<file path="src/rtl/fetch_sequencer.sv">
// Program counter owner and instruction-fetch sequencer: IDLE -> FETCH -> HOLD, stopping in HALTED.
// Latency: at least 2 cycles per instruction. Backpressure: HOLD keeps instr/pc until decode accepts.
module fetch_sequencer #(
  parameter logic [31:0] RESET_PC = 32'h0000_3000,
  parameter int          MAX_WAIT = 16
) (
  input  logic        clk,
  input  logic        rst,
  output logic        imem_req,
  output logic [31:0] imem_addr,
  input  logic        imem_ack,
  input  logic [31:0] imem_rdata,
  output logic [31:0] instr,
  output logic        instr_valid,
  input  logic        instr_ready,
  input  logic        redirect_valid,
  input  logic [1:0]  redirect_op,
  input  logic [25:0] redirect_imm,
  input  logic [31:0] redirect_rs,
  input  logic        halt,
  output logic [31:0] pc,
  output logic [31:0] retire_cnt,
  output logic [1:0]  fault,
  output logic        halted
);

  typedef enum logic [1:0] {
    S_IDLE   = 2'd0,
    S_FETCH  = 2'd1,
    S_HOLD   = 2'd2,
    S_HALTED = 2'd3
  } state_t;

  localparam logic [1:0] OP_PLUS4  = 2'b00;
  localparam logic [1:0] OP_BRANCH = 2'b01;
  localparam logic [1:0] OP_JUMP   = 2'b10;
  localparam logic [1:0] OP_JR     = 2'b11;

  localparam logic [1:0] FAULT_NONE    = 2'b00;
  localparam logic [1:0] FAULT_JR      = 2'b01;
  localparam logic [1:0] FAULT_TIMEOUT = 2'b10;

  localparam logic [7:0] WAIT_LAST = 8'(MAX_WAIT - 1);

  state_t      state_q, state_d;
  logic [31:0] pc_q, pc_d;
  logic [31:0] instr_q, instr_d;
  logic [31:0] retire_cnt_q, retire_cnt_d;
  logic [1:0]  fault_q, fault_d;
  logic [7:0]  wait_cnt_q, wait_cnt_d;

  logic [31:0] pc4;
  logic [31:0] branch_off;
  logic [31:0] next_pc;
  logic        jr_misaligned;

  // State register: all sequential state lives here.
  always_ff @(posedge clk) begin
    if (rst) begin
      state_q      <= S_IDLE;
      pc_q         <= RESET_PC;
      instr_q      <= 32'd0;
      retire_cnt_q <= 32'd0;
      fault_q      <= FAULT_NONE;
      wait_cnt_q   <= 8'd0;
    end else begin
      state_q      <= state_d;
      pc_q         <= pc_d;
      instr_q      <= instr_d;
      retire_cnt_q <= retire_cnt_d;
      fault_q      <= fault_d;
      wait_cnt_q   <= wait_cnt_d;
    end
  end

  always_comb begin
    pc4        = pc_q + 32'd4;
    branch_off = {{14{redirect_imm[15]}}, redirect_imm[15:0], 2'b00};
    next_pc    = pc4;
    if (redirect_valid) begin
      case (redirect_op)
        OP_PLUS4:  next_pc = pc4;
        OP_BRANCH: next_pc = pc4 + branch_off;
        OP_JUMP:   next_pc = {pc4[31:28], redirect_imm, 2'b00};
        OP_JR:     next_pc = redirect_rs;
        default:   next_pc = pc4;
      endcase
    end
    jr_misaligned = redirect_valid && (redirect_op == OP_JR) && (redirect_rs[1:0] != 2'b00);
  end

  // Next-state logic; redirect and halt only matter on the accept edge.
  always_comb begin
    state_d      = state_q;
    pc_d         = pc_q;
    instr_d      = instr_q;
    retire_cnt_d = retire_cnt_q;
    fault_d      = fault_q;
    wait_cnt_d   = wait_cnt_q;
    case (state_q)
      S_IDLE: begin
        state_d = S_FETCH;
      end
      S_FETCH: begin
        if (imem_ack) begin
          instr_d    = imem_rdata;
          wait_cnt_d = 8'd0;
          state_d    = S_HOLD;
        end else if (wait_cnt_q == WAIT_LAST) begin
          fault_d = FAULT_TIMEOUT;
          state_d = S_HALTED;
        end else begin
          wait_cnt_d = wait_cnt_q + 8'd1;
        end
      end
      S_HOLD: begin
        if (instr_ready) begin
          retire_cnt_d = retire_cnt_q + 32'd1;
          pc_d         = next_pc;
          if (jr_misaligned) begin
            fault_d = FAULT_JR;
            state_d = S_HALTED;
          end else if (halt) begin
            state_d = S_HALTED;
          end else begin
            state_d = S_FETCH;
          end
        end
      end
      S_HALTED: begin
        state_d = S_HALTED;
      end
      default: begin
        state_d = S_IDLE;
      end
    endcase
  end

  always_comb begin
    imem_req    = 1'b0;
    instr_valid = 1'b0;
    halted      = 1'b0;
    case (state_q)
      S_FETCH:  imem_req    = 1'b1;
      S_HOLD:   instr_valid = 1'b1;
      S_HALTED: halted      = 1'b1;
      default:  ;
    endcase
  end

  assign imem_addr  = pc_q;
  assign pc         = pc_q;
  assign instr      = instr_q;
  assign retire_cnt = retire_cnt_q;
  assign fault      = fault_q;

endmodule

</file>
<file path="config.mk">
export PLATFORM = asap7
export DESIGN_NAME = fetch_sequencer
export DESIGN_NICKNAME = d
export VERILOG_FILES = /design/src/rtl/fetch_sequencer.sv
export SDC_FILE = /design/constraint.sdc
export NUM_CORES = 1
export LEC_CHECK = 0
export BUFFER_PORTS_ARGS = -buffer_cell BUFx4_ASAP7_75t_R
export CAP_MARGIN = 20
export CORE_UTILIZATION = 56
export CORNER = BC
export CTS_CLUSTER_DIAMETER = 15
export DETAILED_ROUTE_END_ITERATION = 12
export PLACE_DENSITY = 0.83
export SYNTH_ARGS = -nofsm -noshare
export SYNTH_HDL_FRONTEND = slang
export SYNTH_SLANG_ARGS = --single-unit
</file>
<file path="constraint.sdc">
# times in ps, capacitances in fF
create_clock -name clk -period 634 [get_ports clk]
set_clock_uncertainty 20 [all_clocks]
set_input_delay 190.2 -clock clk [delete_from_list [all_inputs] [get_ports clk]]
set_output_delay 190.2 -clock clk [all_outputs]
set_load 0.5 [all_outputs]
</file>
==> results of run 1 <==
-- critical path: stages --
cell and delay (ps):
BUFx4 18, INVx1 11, OR5x1 36, OR5x1 44
OR5x1 47, OR5x1 39, OR5x1 42, OR2x2 24
OR3x1 29, OR4x1 34, XNOR2x1 10, AND2x2 15
-- layout by cell type, fill, tap and decap left out, types with 2 or more instances in the layout --
cell type     netlist  final
BUFx4               0    239
INVx1             142    141
DFFHQNx1          108    108
AO21x1             86     86
XNOR2x2            75     75
OA211x2            64     64
OR2x2              60     60
OR3x1              56     56
AND2x2             56     56
NAND2x1            51     51
OA21x2             51     51
AND3x1             44     44
NOR2x1             40     40
OR4x1              37     37
OAI21x1            32     32
AO221x1            28     28
OR5x1              14     14
XOR2x2             13     13
AO32x1             12     12
AOI21x1            11     11
NOR3x1              9      9
BUFx3               2      8
AOI211x1            6      6
AOI22x1             6      6
AND4x1              5      5
NAND3x1             5      5
OAI22x1             5      5
AO22x1              3      3
MAJx2               3      3
AOI221x1            2      2
OA31x2              2      2
OA33x2              2      2
INVx2               1      2
CKINVDCx9p33        0      2
-- state kept, by name, summed over array words and instances, names as in the netlist --
| name | count |
|---|---|
| imem_addr | 32 |
| instr | 32 |
| retire_cnt | 32 |
| wait_cnt_q | 8 |
| fault | 2 |
| state_q | 2 |
-- final timing paths --
path            startpoint  slack (ps)  depth (start not counted)             end
max reg2reg   imem_addr[3]         157                         12   imem_addr[30]
max            instr_ready         116                         12  retire_cnt[31]
min          wait_cnt_q[2]          28                          2   wait_cnt_q[2]
min reg2reg  wait_cnt_q[2]          28                          2   wait_cnt_q[2]
-- metal layers --
layer,share of wire [%],wire [um],up-vias
M1,-,-,4198
M2,36,1180,5782
M3,47,1520,871
M4,13,417,169
M5,4.6,150,0
M6,0,0,0
M7,0,0,-
-- through the flow --
step,hold slack [ps],std cells,area [um^2],total power [W]
detailed placement,27.1,1385,151,0.000482
global placement,27.0,1385,151,0.000481
finish,28.5,1401,153,0.000636
global route,30.6,1401,153,0.000651
CTS,28.1,1401,153,0.000635
floorplan,25.6,1136,131,0.000430
-- cell families after synthesis --
logic type | Yosys count | share of synthesized area (%)
simple gates | 378 | 26.9
compound gates | 313 | 27.1
buf+inv | 244 | 10.5
flops | 108 | 24.1
xor+xnor | 89 | 10.9
fa+ha+maj | 4 | 0.457
-- power groups by stage --
stage | Combinational [W] | Sequential (W) | Clock [W]
after floorplan | 0.000146 | 0.000284 | 0
after global placement | 0.000194 | 0.000288 | 0
after detailed placement | 0.000194 | 0.000288 | 0
after CTS | 0.000195 | 0.000278 | 0.000162
after global routing | 0.000202 | 0.000279 | 0.000170
final | 0.000196 | 0.000278 | 0.000162
-- layout make-up --
class / instances / area, um^2
Multi-Input combinational cell: 784 / 85.5
Fill cell: 1271 / 76.8
Sequential cell: 108 / 31.5
Timing Repair Buffer: 238 / 24.2
Inverter: 143 / 6.28
Tap cell: 112 / 3.27
Clock inverter: 7 / 1.82
Clock buffer: 9 / 0.919
==> results.tsv, run 1 <==
stage	metric	value	unit
run_status	status	complete, no violations	
yosys	synth_top_area_share	24.1	%
floorplanning	dieHeight	17.3	um
power_and_ir_drop	p_per_area	4140	nW/um^2
timing	setup_ws	116	ps
timing	finalSetupTns	0	ps
layout	syn_to_final_growth	17.4	%
critical_path	cp-start-kind	primary input	
clock_network	clk_pin_slew	27	ps
power_and_ir_drop	peakVddDrop	0.00141	V
yosys	yosys-top-cells-count	INVx1 (142), DFFHQNx1 (108), BUFx2 (98)	
yosys	synth.most_common_cell	INVx1	
power_and_ir_drop	p_leak	108	nW
critical_path	worstPathRequired	658	ps
route	vias	11000	
power_and_ir_drop	p_int	0.000428	W
yosys	synth_largest_area_cell	DFFHQNx1	
yosys	ys_seq_elements	108	
yosys	ys.warnings.count	1	
critical_path	worstSetupEndpointType	flop	
global_routing	grt_pass1_vias	9759	
yosys	syn-instance-count	1136	
clock_network	hold_buffers	0	
floorplanning	dieArea	299	um^2
route	drt_pass1_iterations	4	
place	place_congestion	0.583	
global_routing	grt_pass1_wl	4970	um
floorplanning	start_util	56.8	%
clock_network	clockRootBuffer	BUFx4	
layout	drive_gt1_share	45.4	%
yosys	postSynthAreaPerCell	0.115	um^2
floorplanning	rows	56	
timing	hold_violations	0	
clock_network	cts-resized-gates	0	
route	postRouteWirelength	3260	um
power_and_ir_drop	clkPwrFrac	25.5	%
timing	fin_crit_sh	81.7	%
critical_path	worstPathArrival	542	ps
yosys	synth.cell_area	131	um^2
clock_network	postCtsSetupBuffers	0	
power_and_ir_drop	p_seq_share	43.7	%
timing	fin_crit	518	ps
global_routing	grt_util_m2	30.2	%
power_and_ir_drop	p_switching	0.000207	W
clock_network	cts_buffers	9	
route	drt_iter0_markers	327	
power_and_ir_drop	switching_share	32.6	%
global_routing	grtUsageTotal	12.7	%
clock_network	clock-sinks	108	
layout	final_util	66.7	%
critical_path	critPathMaxFanout	5	
clock_network	tritoncts	done	
floorplanning	die_w	17.3	um
yosys	synth.net_count	1235	
timing	setup_viol	0	
timing	worst_pin_slew	204	ps
route	antenna_left	0	
worst_hold_path	hp-class	flop to flop	
power_and_ir_drop	combPwrFrac	30.8	%
global_routing	m3_usage	24.6	%
floorplanning	num_io_pins	231	
route	routed_via_density	7.87	
clock_network	clock_latency	54	ps
global_routing	overflow	0	
clock_network	cts.path.max_buffers	2	
timing	max_slew_margin	36.3	%
place	dp_hpwl	2440	um
place	placement.io_buffers	230	
timing	rsz0062_at_grt	false	
timing	slew_viol_final	0	
yosys	yosysUniqueCellTypes	40	
layout	finalNetCount	1383	
global_routing	gr-max-usage-layer	M2	
yosys	synth.area.top_cells	DFFHQNx1 (24%), XNOR2x2 (9.2%), AO21x1 (5.8%), OA211x2 (5.7%), BUFx2 (5.5%)	
yosys	synth_seq_area_share	24.1	%
layout	antenna_cells	0	
floorplanning	core_area	230	um^2
route	wl_per_cell	2.33	um
place	dpl_worst_slack	58.1	ps
yosys	synth-main-ff-cell	DFFHQNx1	
global_routing	grt_max_degree	58	
clock_network	cts_max_level	3	
critical_path	crit_type	primary input to flop	
route	drc	0	
yosys	ys_async_sr_fraction	0	%
timing	fmax	1.93	GHz
run	drv_cap	0	
global_routing	globalRoutem4Util	3.42	%
Power figures use the tool's default switching activity.
==> inputs of run 2 (changes only) <==
--- a/config.mk
+++ b/config.mk
@@ -5,9 +5,10 @@
 export SDC_FILE = /design/constraint.sdc
 export NUM_CORES = 1
 export LEC_CHECK = 0
+export ABC_AREA = 1
 export BUFFER_PORTS_ARGS = -buffer_cell BUFx4_ASAP7_75t_R
 export CAP_MARGIN = 20
-export CORE_UTILIZATION = 56
+export CORE_UTILIZATION = 57
 export CORNER = BC
 export CTS_CLUSTER_DIAMETER = 15
 export DETAILED_ROUTE_END_ITERATION = 12
==> constraint.sdc (replaced) <==
# times in ps, capacitances in fF
create_clock -name clk -period 500 [get_ports clk]
set_clock_uncertainty 20 [all_clocks]
set_input_delay 150 -clock clk [delete_from_list [all_inputs] [get_ports clk]]
set_output_delay 150 -clock clk [all_outputs]
set_load 0.5 [all_outputs]
==> run 2 against run 1 <==
Critical path depth increased by 6. Synthesized cell count increased by 13%. Clock-buffer cell count unchanged. Sequential share of layout area decreased by 1.7 points. Global-route usage increased by 0.14 points. Combinational power increased by 51%. Wire length increased by 5.6%. Power increased by 38%. Highest routed layer is now M6.
==> results.tsv, run 2 <==
stage	metric	value	unit	change
critical_path	rrSetupSlack	90	ps	-67 ps
yosys	yosysUniqueCellTypes	40		unchanged
route	vias	11800		+6.9%
clock_network	cts_max_level	3		unchanged
timing	max_slew_margin	53.1	%	+17 points
clock_network	clk_pin_slew	29	ps	+2 ps
critical_path	crit_type	flop to flop		
clock_network	clock_latency	54	ps	about the same
critical_path	cp-start-kind	flop		
global_routing	grt_max_degree	64		+10%
critical_path	ff2ff_path_depth	18		+6
timing	setup_ws	89.9	ps	-26.3 ps
timing	fin_crit	410	ps	
worst_hold_path	hp-class	flop to flop		
yosys	synth-main-ff-cell	DFFHQNx1		
floorplanning	dieArea	319	um^2	+6.8%
yosys	synth_seq_area_share	22.0	%	-2.1 points
yosys	ys.warnings.count	1		unchanged
run_status	status	complete, no violations		
place	dpl_worst_slack	46.7	ps	-11.4 ps
yosys	ys_seq_elements	108		unchanged
clock_network	cts_buffers	9		unchanged
global_routing	grtUsageTotal	12.9	%	+0.14 points
floorplanning	die_w	17.9	um	+3.4%
route	wl_per_cell	2.19	um	-6.0%
clock_network	tritoncts	done		
yosys	yosys-top-cells-count	INVx1 (199), NOR2x1 (125), NAND2x1 (124)		
floorplanning	num_io_pins	231		unchanged
yosys	synth.cell_area	143	um^2	+9.7%
layout	layout_commonest_cell	BUFx4		
route	postRouteWirelength	3450	um	+5.6%
global_routing	grt_pass1_wl	5380	um	+8.3%
power_and_ir_drop	total_power	0.000874	W	+38%
clock_network	clockRootBuffer	BUFx4		
place	place_area	164	um^2	+9.1%
critical_path	worstPathRequired	519	ps	-139 ps
critical_path	critPathMaxFanout	10		+5
route	drc	0		unchanged
floorplanning	start_util	57.9	%	+1.1 points
global_routing	overflow	0		unchanged
power_and_ir_drop	peakVddDrop	0.00261	V	+85%
clock_network	hold_buffers	0		unchanged
place	placement.io_buffers	230		unchanged
critical_path	rr_startpoint	imem_addr[2]		
critical_path	worstSetupEndpointType	flop		
floorplanning	core_area	248	um^2	+7.6%
clock_network	postCtsSetupBuffers	0		unchanged
critical_path	crit_end	imem_addr[26]		
timing	finalSetupTns	0	ps	unchanged
power_and_ir_drop	p_per_area	5220	nW/um^2	+26%
yosys	synth.area.top_cells	DFFHQNx1 (22%), OA21x2 (8.6%), AOI21x1 (8.2%), NOR2x1 (7.6%), NAND2x1 (7.6%)		
clock_network	cts.path.max_buffers	2		unchanged
timing	fin_crit_sh	82.0	%	
layout	syn_to_final_growth	16.8	%	
floorplanning	rows	58		+3.6%
layout	antenna_cells	0		unchanged
layout	mostFrequentLayoutCells	BUFx4 (239), INVx1 (199), NOR2x1 (125), NAND2x1 (124), OA21x2 (121)		
route	drt_pass1_iterations	4		unchanged
yosys	ys_async_sr_fraction	0	%	unchanged
clock_network	clock-sinks	108		unchanged
yosys	synth_largest_area_cell	DFFHQNx1		
yosys	synth_top_area_share	22.0	%	-2.1 points
critical_path	worstPathArrival	429	ps	-113 ps
timing	worst_pin_slew	150	ps	-53.8 ps
place	place_congestion	0.618		+6.0%
yosys	synth.net_count	1385		+12%
route	antenna_left	0		unchanged
place	dp_hpwl	2770	um	+13%
route	drt_iter0_markers	199		-39%
timing	slew_viol_final	0		unchanged
global_routing	grt_pass1_vias	11000		+12%
yosys	syn-instance-count	1286		+13%
layout	final_area	168	um^2	+9.2%
timing	hold_violations	0		unchanged
timing	hold_slack	19.0	ps	-9.51 ps
floorplanning	dieHeight	17.9	um	+3.4%
critical_path	crit_start	imem_addr[2]		
power_and_ir_drop	p_leak	111	nW	+2.7%
run	drv_cap	0		unchanged
layout	drive_gt1_share	35.2	%	-10 points
yosys	synth.most_common_cell	INVx1		
yosys	postSynthAreaPerCell	0.112	um^2	-3.1%
timing	setup_viol	0		unchanged
clock_network	cts-resized-gates	0		unchanged
route	routed_via_density	7.48		-4.9%
critical_path	path_cells	NOR2x2 > NAND2x2 > NOR2x2 > NAND3x2 > NOR2x1 > INVx2 > NAND2x2 > XOR2x2 > NOR2x2 > NAND2x2 > INVx2 > NAND2x1 > AOI21x1 > NOR2x1 > OAI21x1 > NOR2x1 > OAI21x1 > AOI21x1		
critical_path	r2r_end	imem_addr[26]		
critical_path	slowest_delay	56	ps	+9 ps
layout	finalNetCount	1552		+12%
timing	fmax	2.44	GHz	
layout	fillCellCount	1343		+5.7%
critical_path	slowest_stage	DFFHQNx1		
timing	rsz0062_at_grt	false		
[run 2: final cells by class]
type	instances	area (um^2)	area share, %
well taps	116	3.38	2.02
clock buffers	9	0.919	0.548
inverters	208	9.26	5.53
flip-flops and latches	108	31.5	18.8
repair buffers	240	24.3	14.5
clock inverters	7	2.27	1.36
multi-input cells	886	95.9	57.2
[run 2: routing by layer]
layer | global-route usage, % | vias to the layer above | routed length (um)
M7 | 0 | - | 0
M6 | 0 | 0 | 2
M5 | 2.87 | 2 | 118
M4 | 3.75 | 170 | 426
M3 | 26.6 | 851 | 1680
M2 | 29.4 | 6224 | 1220
M1 | - | 4528 | -
[run 2: cells by family after synthesis]
family / count (synthesis) / share of synthesized area (%)
compound gates: 418 / 32.3
xor+xnor: 41 / 4.59
fa+ha+maj: 4 / 0.417
buf+inv: 292 / 11.2
flops: 108 / 22.0
simple gates: 423 / 29.6
[run 2: worst min-delay path by stage]
stage,start,endpoint,slack (ps),cells past startpoint
after floorplan,retire_cnt[11],retire_cnt[11],15,1
after global placement,retire_cnt[11],retire_cnt[11],17,1
after detailed placement,retire_cnt[11],retire_cnt[11],17,1
after CTS,retire_cnt[11],retire_cnt[11],18,1
after global routing,retire_cnt[11],retire_cnt[11],21,1
final,retire_cnt[11],retire_cnt[11],19,1
[run 2: critical path: cells and delay by family, from the launching register on]
family	cells	cell delay, ps
compound gates	4	41
xor+xnor	1	32
buf+inv	2	20
flops	1	56
simple gates	11	216
[run 2: metrics by stage]
step / util, % / instances
global placement: 66.3 / 1558
detailed placement: 66.3 / 1558
global route: 67.6 / 1574
finish: 67.6 / 1574
floorplan: - / 1286
CTS: 67.6 / 1574
[run 2: report_power, final]
part / internal (W) / leakage [nW] / switching (W)
Sequential: 0.000353 / 17.7 / 0.0000122
Clock: 0.0000659 / 1.69 / 0.000148
Combinational: 0.000143 / 91.7 / 0.000152
Total: 0.000562 / 111 / 0.000313
==> inputs of run 3 (changes only) <==
==> constraint.sdc (replaced) <==
# times in ps, capacitances in fF
create_clock -name clk -period 390 [get_ports clk]
set_clock_uncertainty 20 [all_clocks]
set_input_delay 117 -clock clk [delete_from_list [all_inputs] [get_ports clk]]
set_output_delay 117 -clock clk [all_outputs]
set_load 0.5 [all_outputs]
==> run 3 against run 2 <==
Power up 27%. Maximum frequency up 9.3%. Sequential share of layout area down 0.32 points. Clock-buffer cell count up 1. Largest cell class unchanged.
==> results.tsv, run 3 (synthesis gave the netlist of run 2 again) <==
stage	metric	value	unit	change
run_status	status	complete, no violations		
floorplanning	dieArea	319	um^2	unchanged
global_routing	grtUsageTotal	13.5	%	+0.63 points
layout	mostFrequentLayoutCells	BUFx4 (239), INVx1 (199), NOR2x1 (125), NAND2x1 (124), OA21x2 (121)		
run	drv_cap	0		unchanged
clock_network	clockRootBuffer	BUFx4		
route	routed_via_density	7.36		-1.6%
clock_network	cts-resized-gates	0		unchanged
timing	worst_pin_slew	106	ps	-43.8 ps
route	postRouteWirelength	3580	um	+4.0%
layout	drive_gt1_share	36.9	%	+1.7 points
route	drc	0		unchanged
critical_path	worstSetupEndpointType	flop		
route	vias	11900		+0.84%
floorplanning	rows	58		unchanged
timing	finalSetupTns	0	ps	unchanged
critical_path	slowest_stage	DFFHQNx1		
critical_path	worstPathBufferInverterCount	3		+1
critical_path	cp-start-kind	flop		
critical_path	slowest_delay	52	ps	-3 ps
clock_network	cts_max_level	3		unchanged
layout	finalNetCount	1591		+2.5%
power_and_ir_drop	p_leak	116	nW	+4.6%
global_routing	overflow	0		unchanged
floorplanning	num_io_pins	231		unchanged
clock_network	tritoncts	done		
clock_network	clk_pin_slew	28	ps	about the same
critical_path	path_common_cell	NOR2x1		
critical_path	path_cells	NOR2x2 > NAND2x2 > NOR2x1 > NAND2x2 > XOR2x2 > NOR2x1 > NOR2x1 > INVx1 > NOR2x1 > NAND2x1 > INVx1 > NAND2x1 > NOR2x1 > BUFx3 > NOR3x1 > OA21x2 > OAI21x1 > AOI21x1		
place	place_congestion	0.626		+1.3%
route	antenna_left	0		unchanged
power_and_ir_drop	peakVddDrop	0.00266	V	+2.1%
layout	layout_commonest_cell	BUFx4		
layout	fillCellCount	1370		+2.0%
route	drt_pass1_iterations	4		unchanged
timing	slew_viol_final	0		unchanged
layout	final_area	170	um^2	+1.7%
global_routing	grt_pass1_wl	5610	um	+4.2%
route	wl_per_cell	2.22	um	+1.5%
floorplanning	dieHeight	17.9	um	unchanged
clock_network	cts.path.max_buffers	2		unchanged
timing	fin_crit	375	ps	-34.9 ps
timing	hold_violations	0		unchanged
global_routing	grt_max_degree	58		-9.4%
critical_path	crit_family	simple AND/OR/NAND/NOR gates		
critical_path	crit_type	flop to flop		
place	dp_hpwl	2900	um	+5.0%
clock_network	clock_latency	54	ps	about the same
timing	fin_crit_sh	96.2	%	+14 points
place	placement.io_buffers	230		unchanged
clock_network	hold_buffers	0		unchanged
worst_hold_path	hp-class	flop to flop		
timing	hold_slack	17.7	ps	-1.27 ps
global_routing	grt_pass1_vias	11200		+2.3%
clock_network	cts_buffers	9		unchanged
critical_path	worstPathRequired	409	ps	-109 ps
floorplanning	start_util	57.9	%	unchanged
place	place_area	168	um^2	+2.2%
timing	max_slew_margin	66.8	%	+14 points
timing	rsz0062_at_grt	false		
floorplanning	core_area	248	um^2	unchanged
layout	syn_to_final_growth	18.9	%	
layout	antenna_cells	0		unchanged
critical_path	worstPathArrival	395	ps	-34 ps
power_and_ir_drop	p_per_area	6500	nW/um^2	+25%
clock_network	clock-sinks	108		unchanged
timing	fmax	2.67	GHz	+9.3%
critical_path	critPathMaxFanout	7		-3
route	drt_iter0_markers	212		+6.5%
floorplanning	die_w	17.9	um	unchanged
timing	setup_viol	0		unchanged
run 3: cell types whose count changed in the layout (fill, tap and decap cells not counted), moves of 2 or more:
cell / before / now
BUFx3: 10 / 41
BUFx6f: 0 / 8
CKINVDCx10: 2 / 0
INVx5: 0 / 2
INVx8: 0 / 2
run 3: stage by stage:
stage	power [W]	setup WS [ps]	std cells	utilization (%)
4_1_cts	0.00111	12.7	1610	68.7
5_1_grt	0.00114	1.68	1613	68.8
2_1_floorplan	0.000760	23.4	1286	-
3_3_place_gp	0.000867	-6.94	1594	67.8
6_report	0.00111	14.8	1613	68.8
3_5_place_dp	0.000870	-10.1	1594	67.8
run 3: repair_timing:
item                       in CTS  in global routing
setup buffers                   0                  3
setup endpoints to repair       0                  5
hold endpoints to repair        0                  0
run 3: power by group:
group / total (W) / internal, W / leakage [nW] / switching (W)
clock network: 0.000253 / 0.0000800 / 1.43 / 0.000173
logic: 0.000389 / 0.000189 / 97.2 / 0.000200
registers: 0.000466 / 0.000452 / 17.7 / 0.0000136
run 3: final cells by class:
type	count	area [um^2]	share of cell area, %
clock buffers	10	1.04	0.607
clock inverters	6	1.20	0.701
inverters	208	9.26	5.43
multi-input cells	886	95.9	56.2
flip-flops and latches	108	31.5	18.5
well taps	116	3.38	1.98
repair buffers	279	28.2	16.6
run 3: final timing paths:
kind | to | slack [ps] | cells after the start | start
min | retire_cnt[11] | 18 | 1 | retire_cnt[11]
min reg2reg | retire_cnt[11] | 18 | 1 | retire_cnt[11]
max reg2reg | imem_addr[21] | 15 | 18 | imem_addr[3]
max | imem_addr[21] | 15 | 18 | imem_addr[3]
run 3: per-layer routing:
metal	wire length (um)	part of all wire, %	global-route usage, %
M2	1220	34	29.9
M3	1770	49	28.2
M4	462	13	4.59
M5	126	3.5	2.96
M6	0	0	0
M7	0	0	0
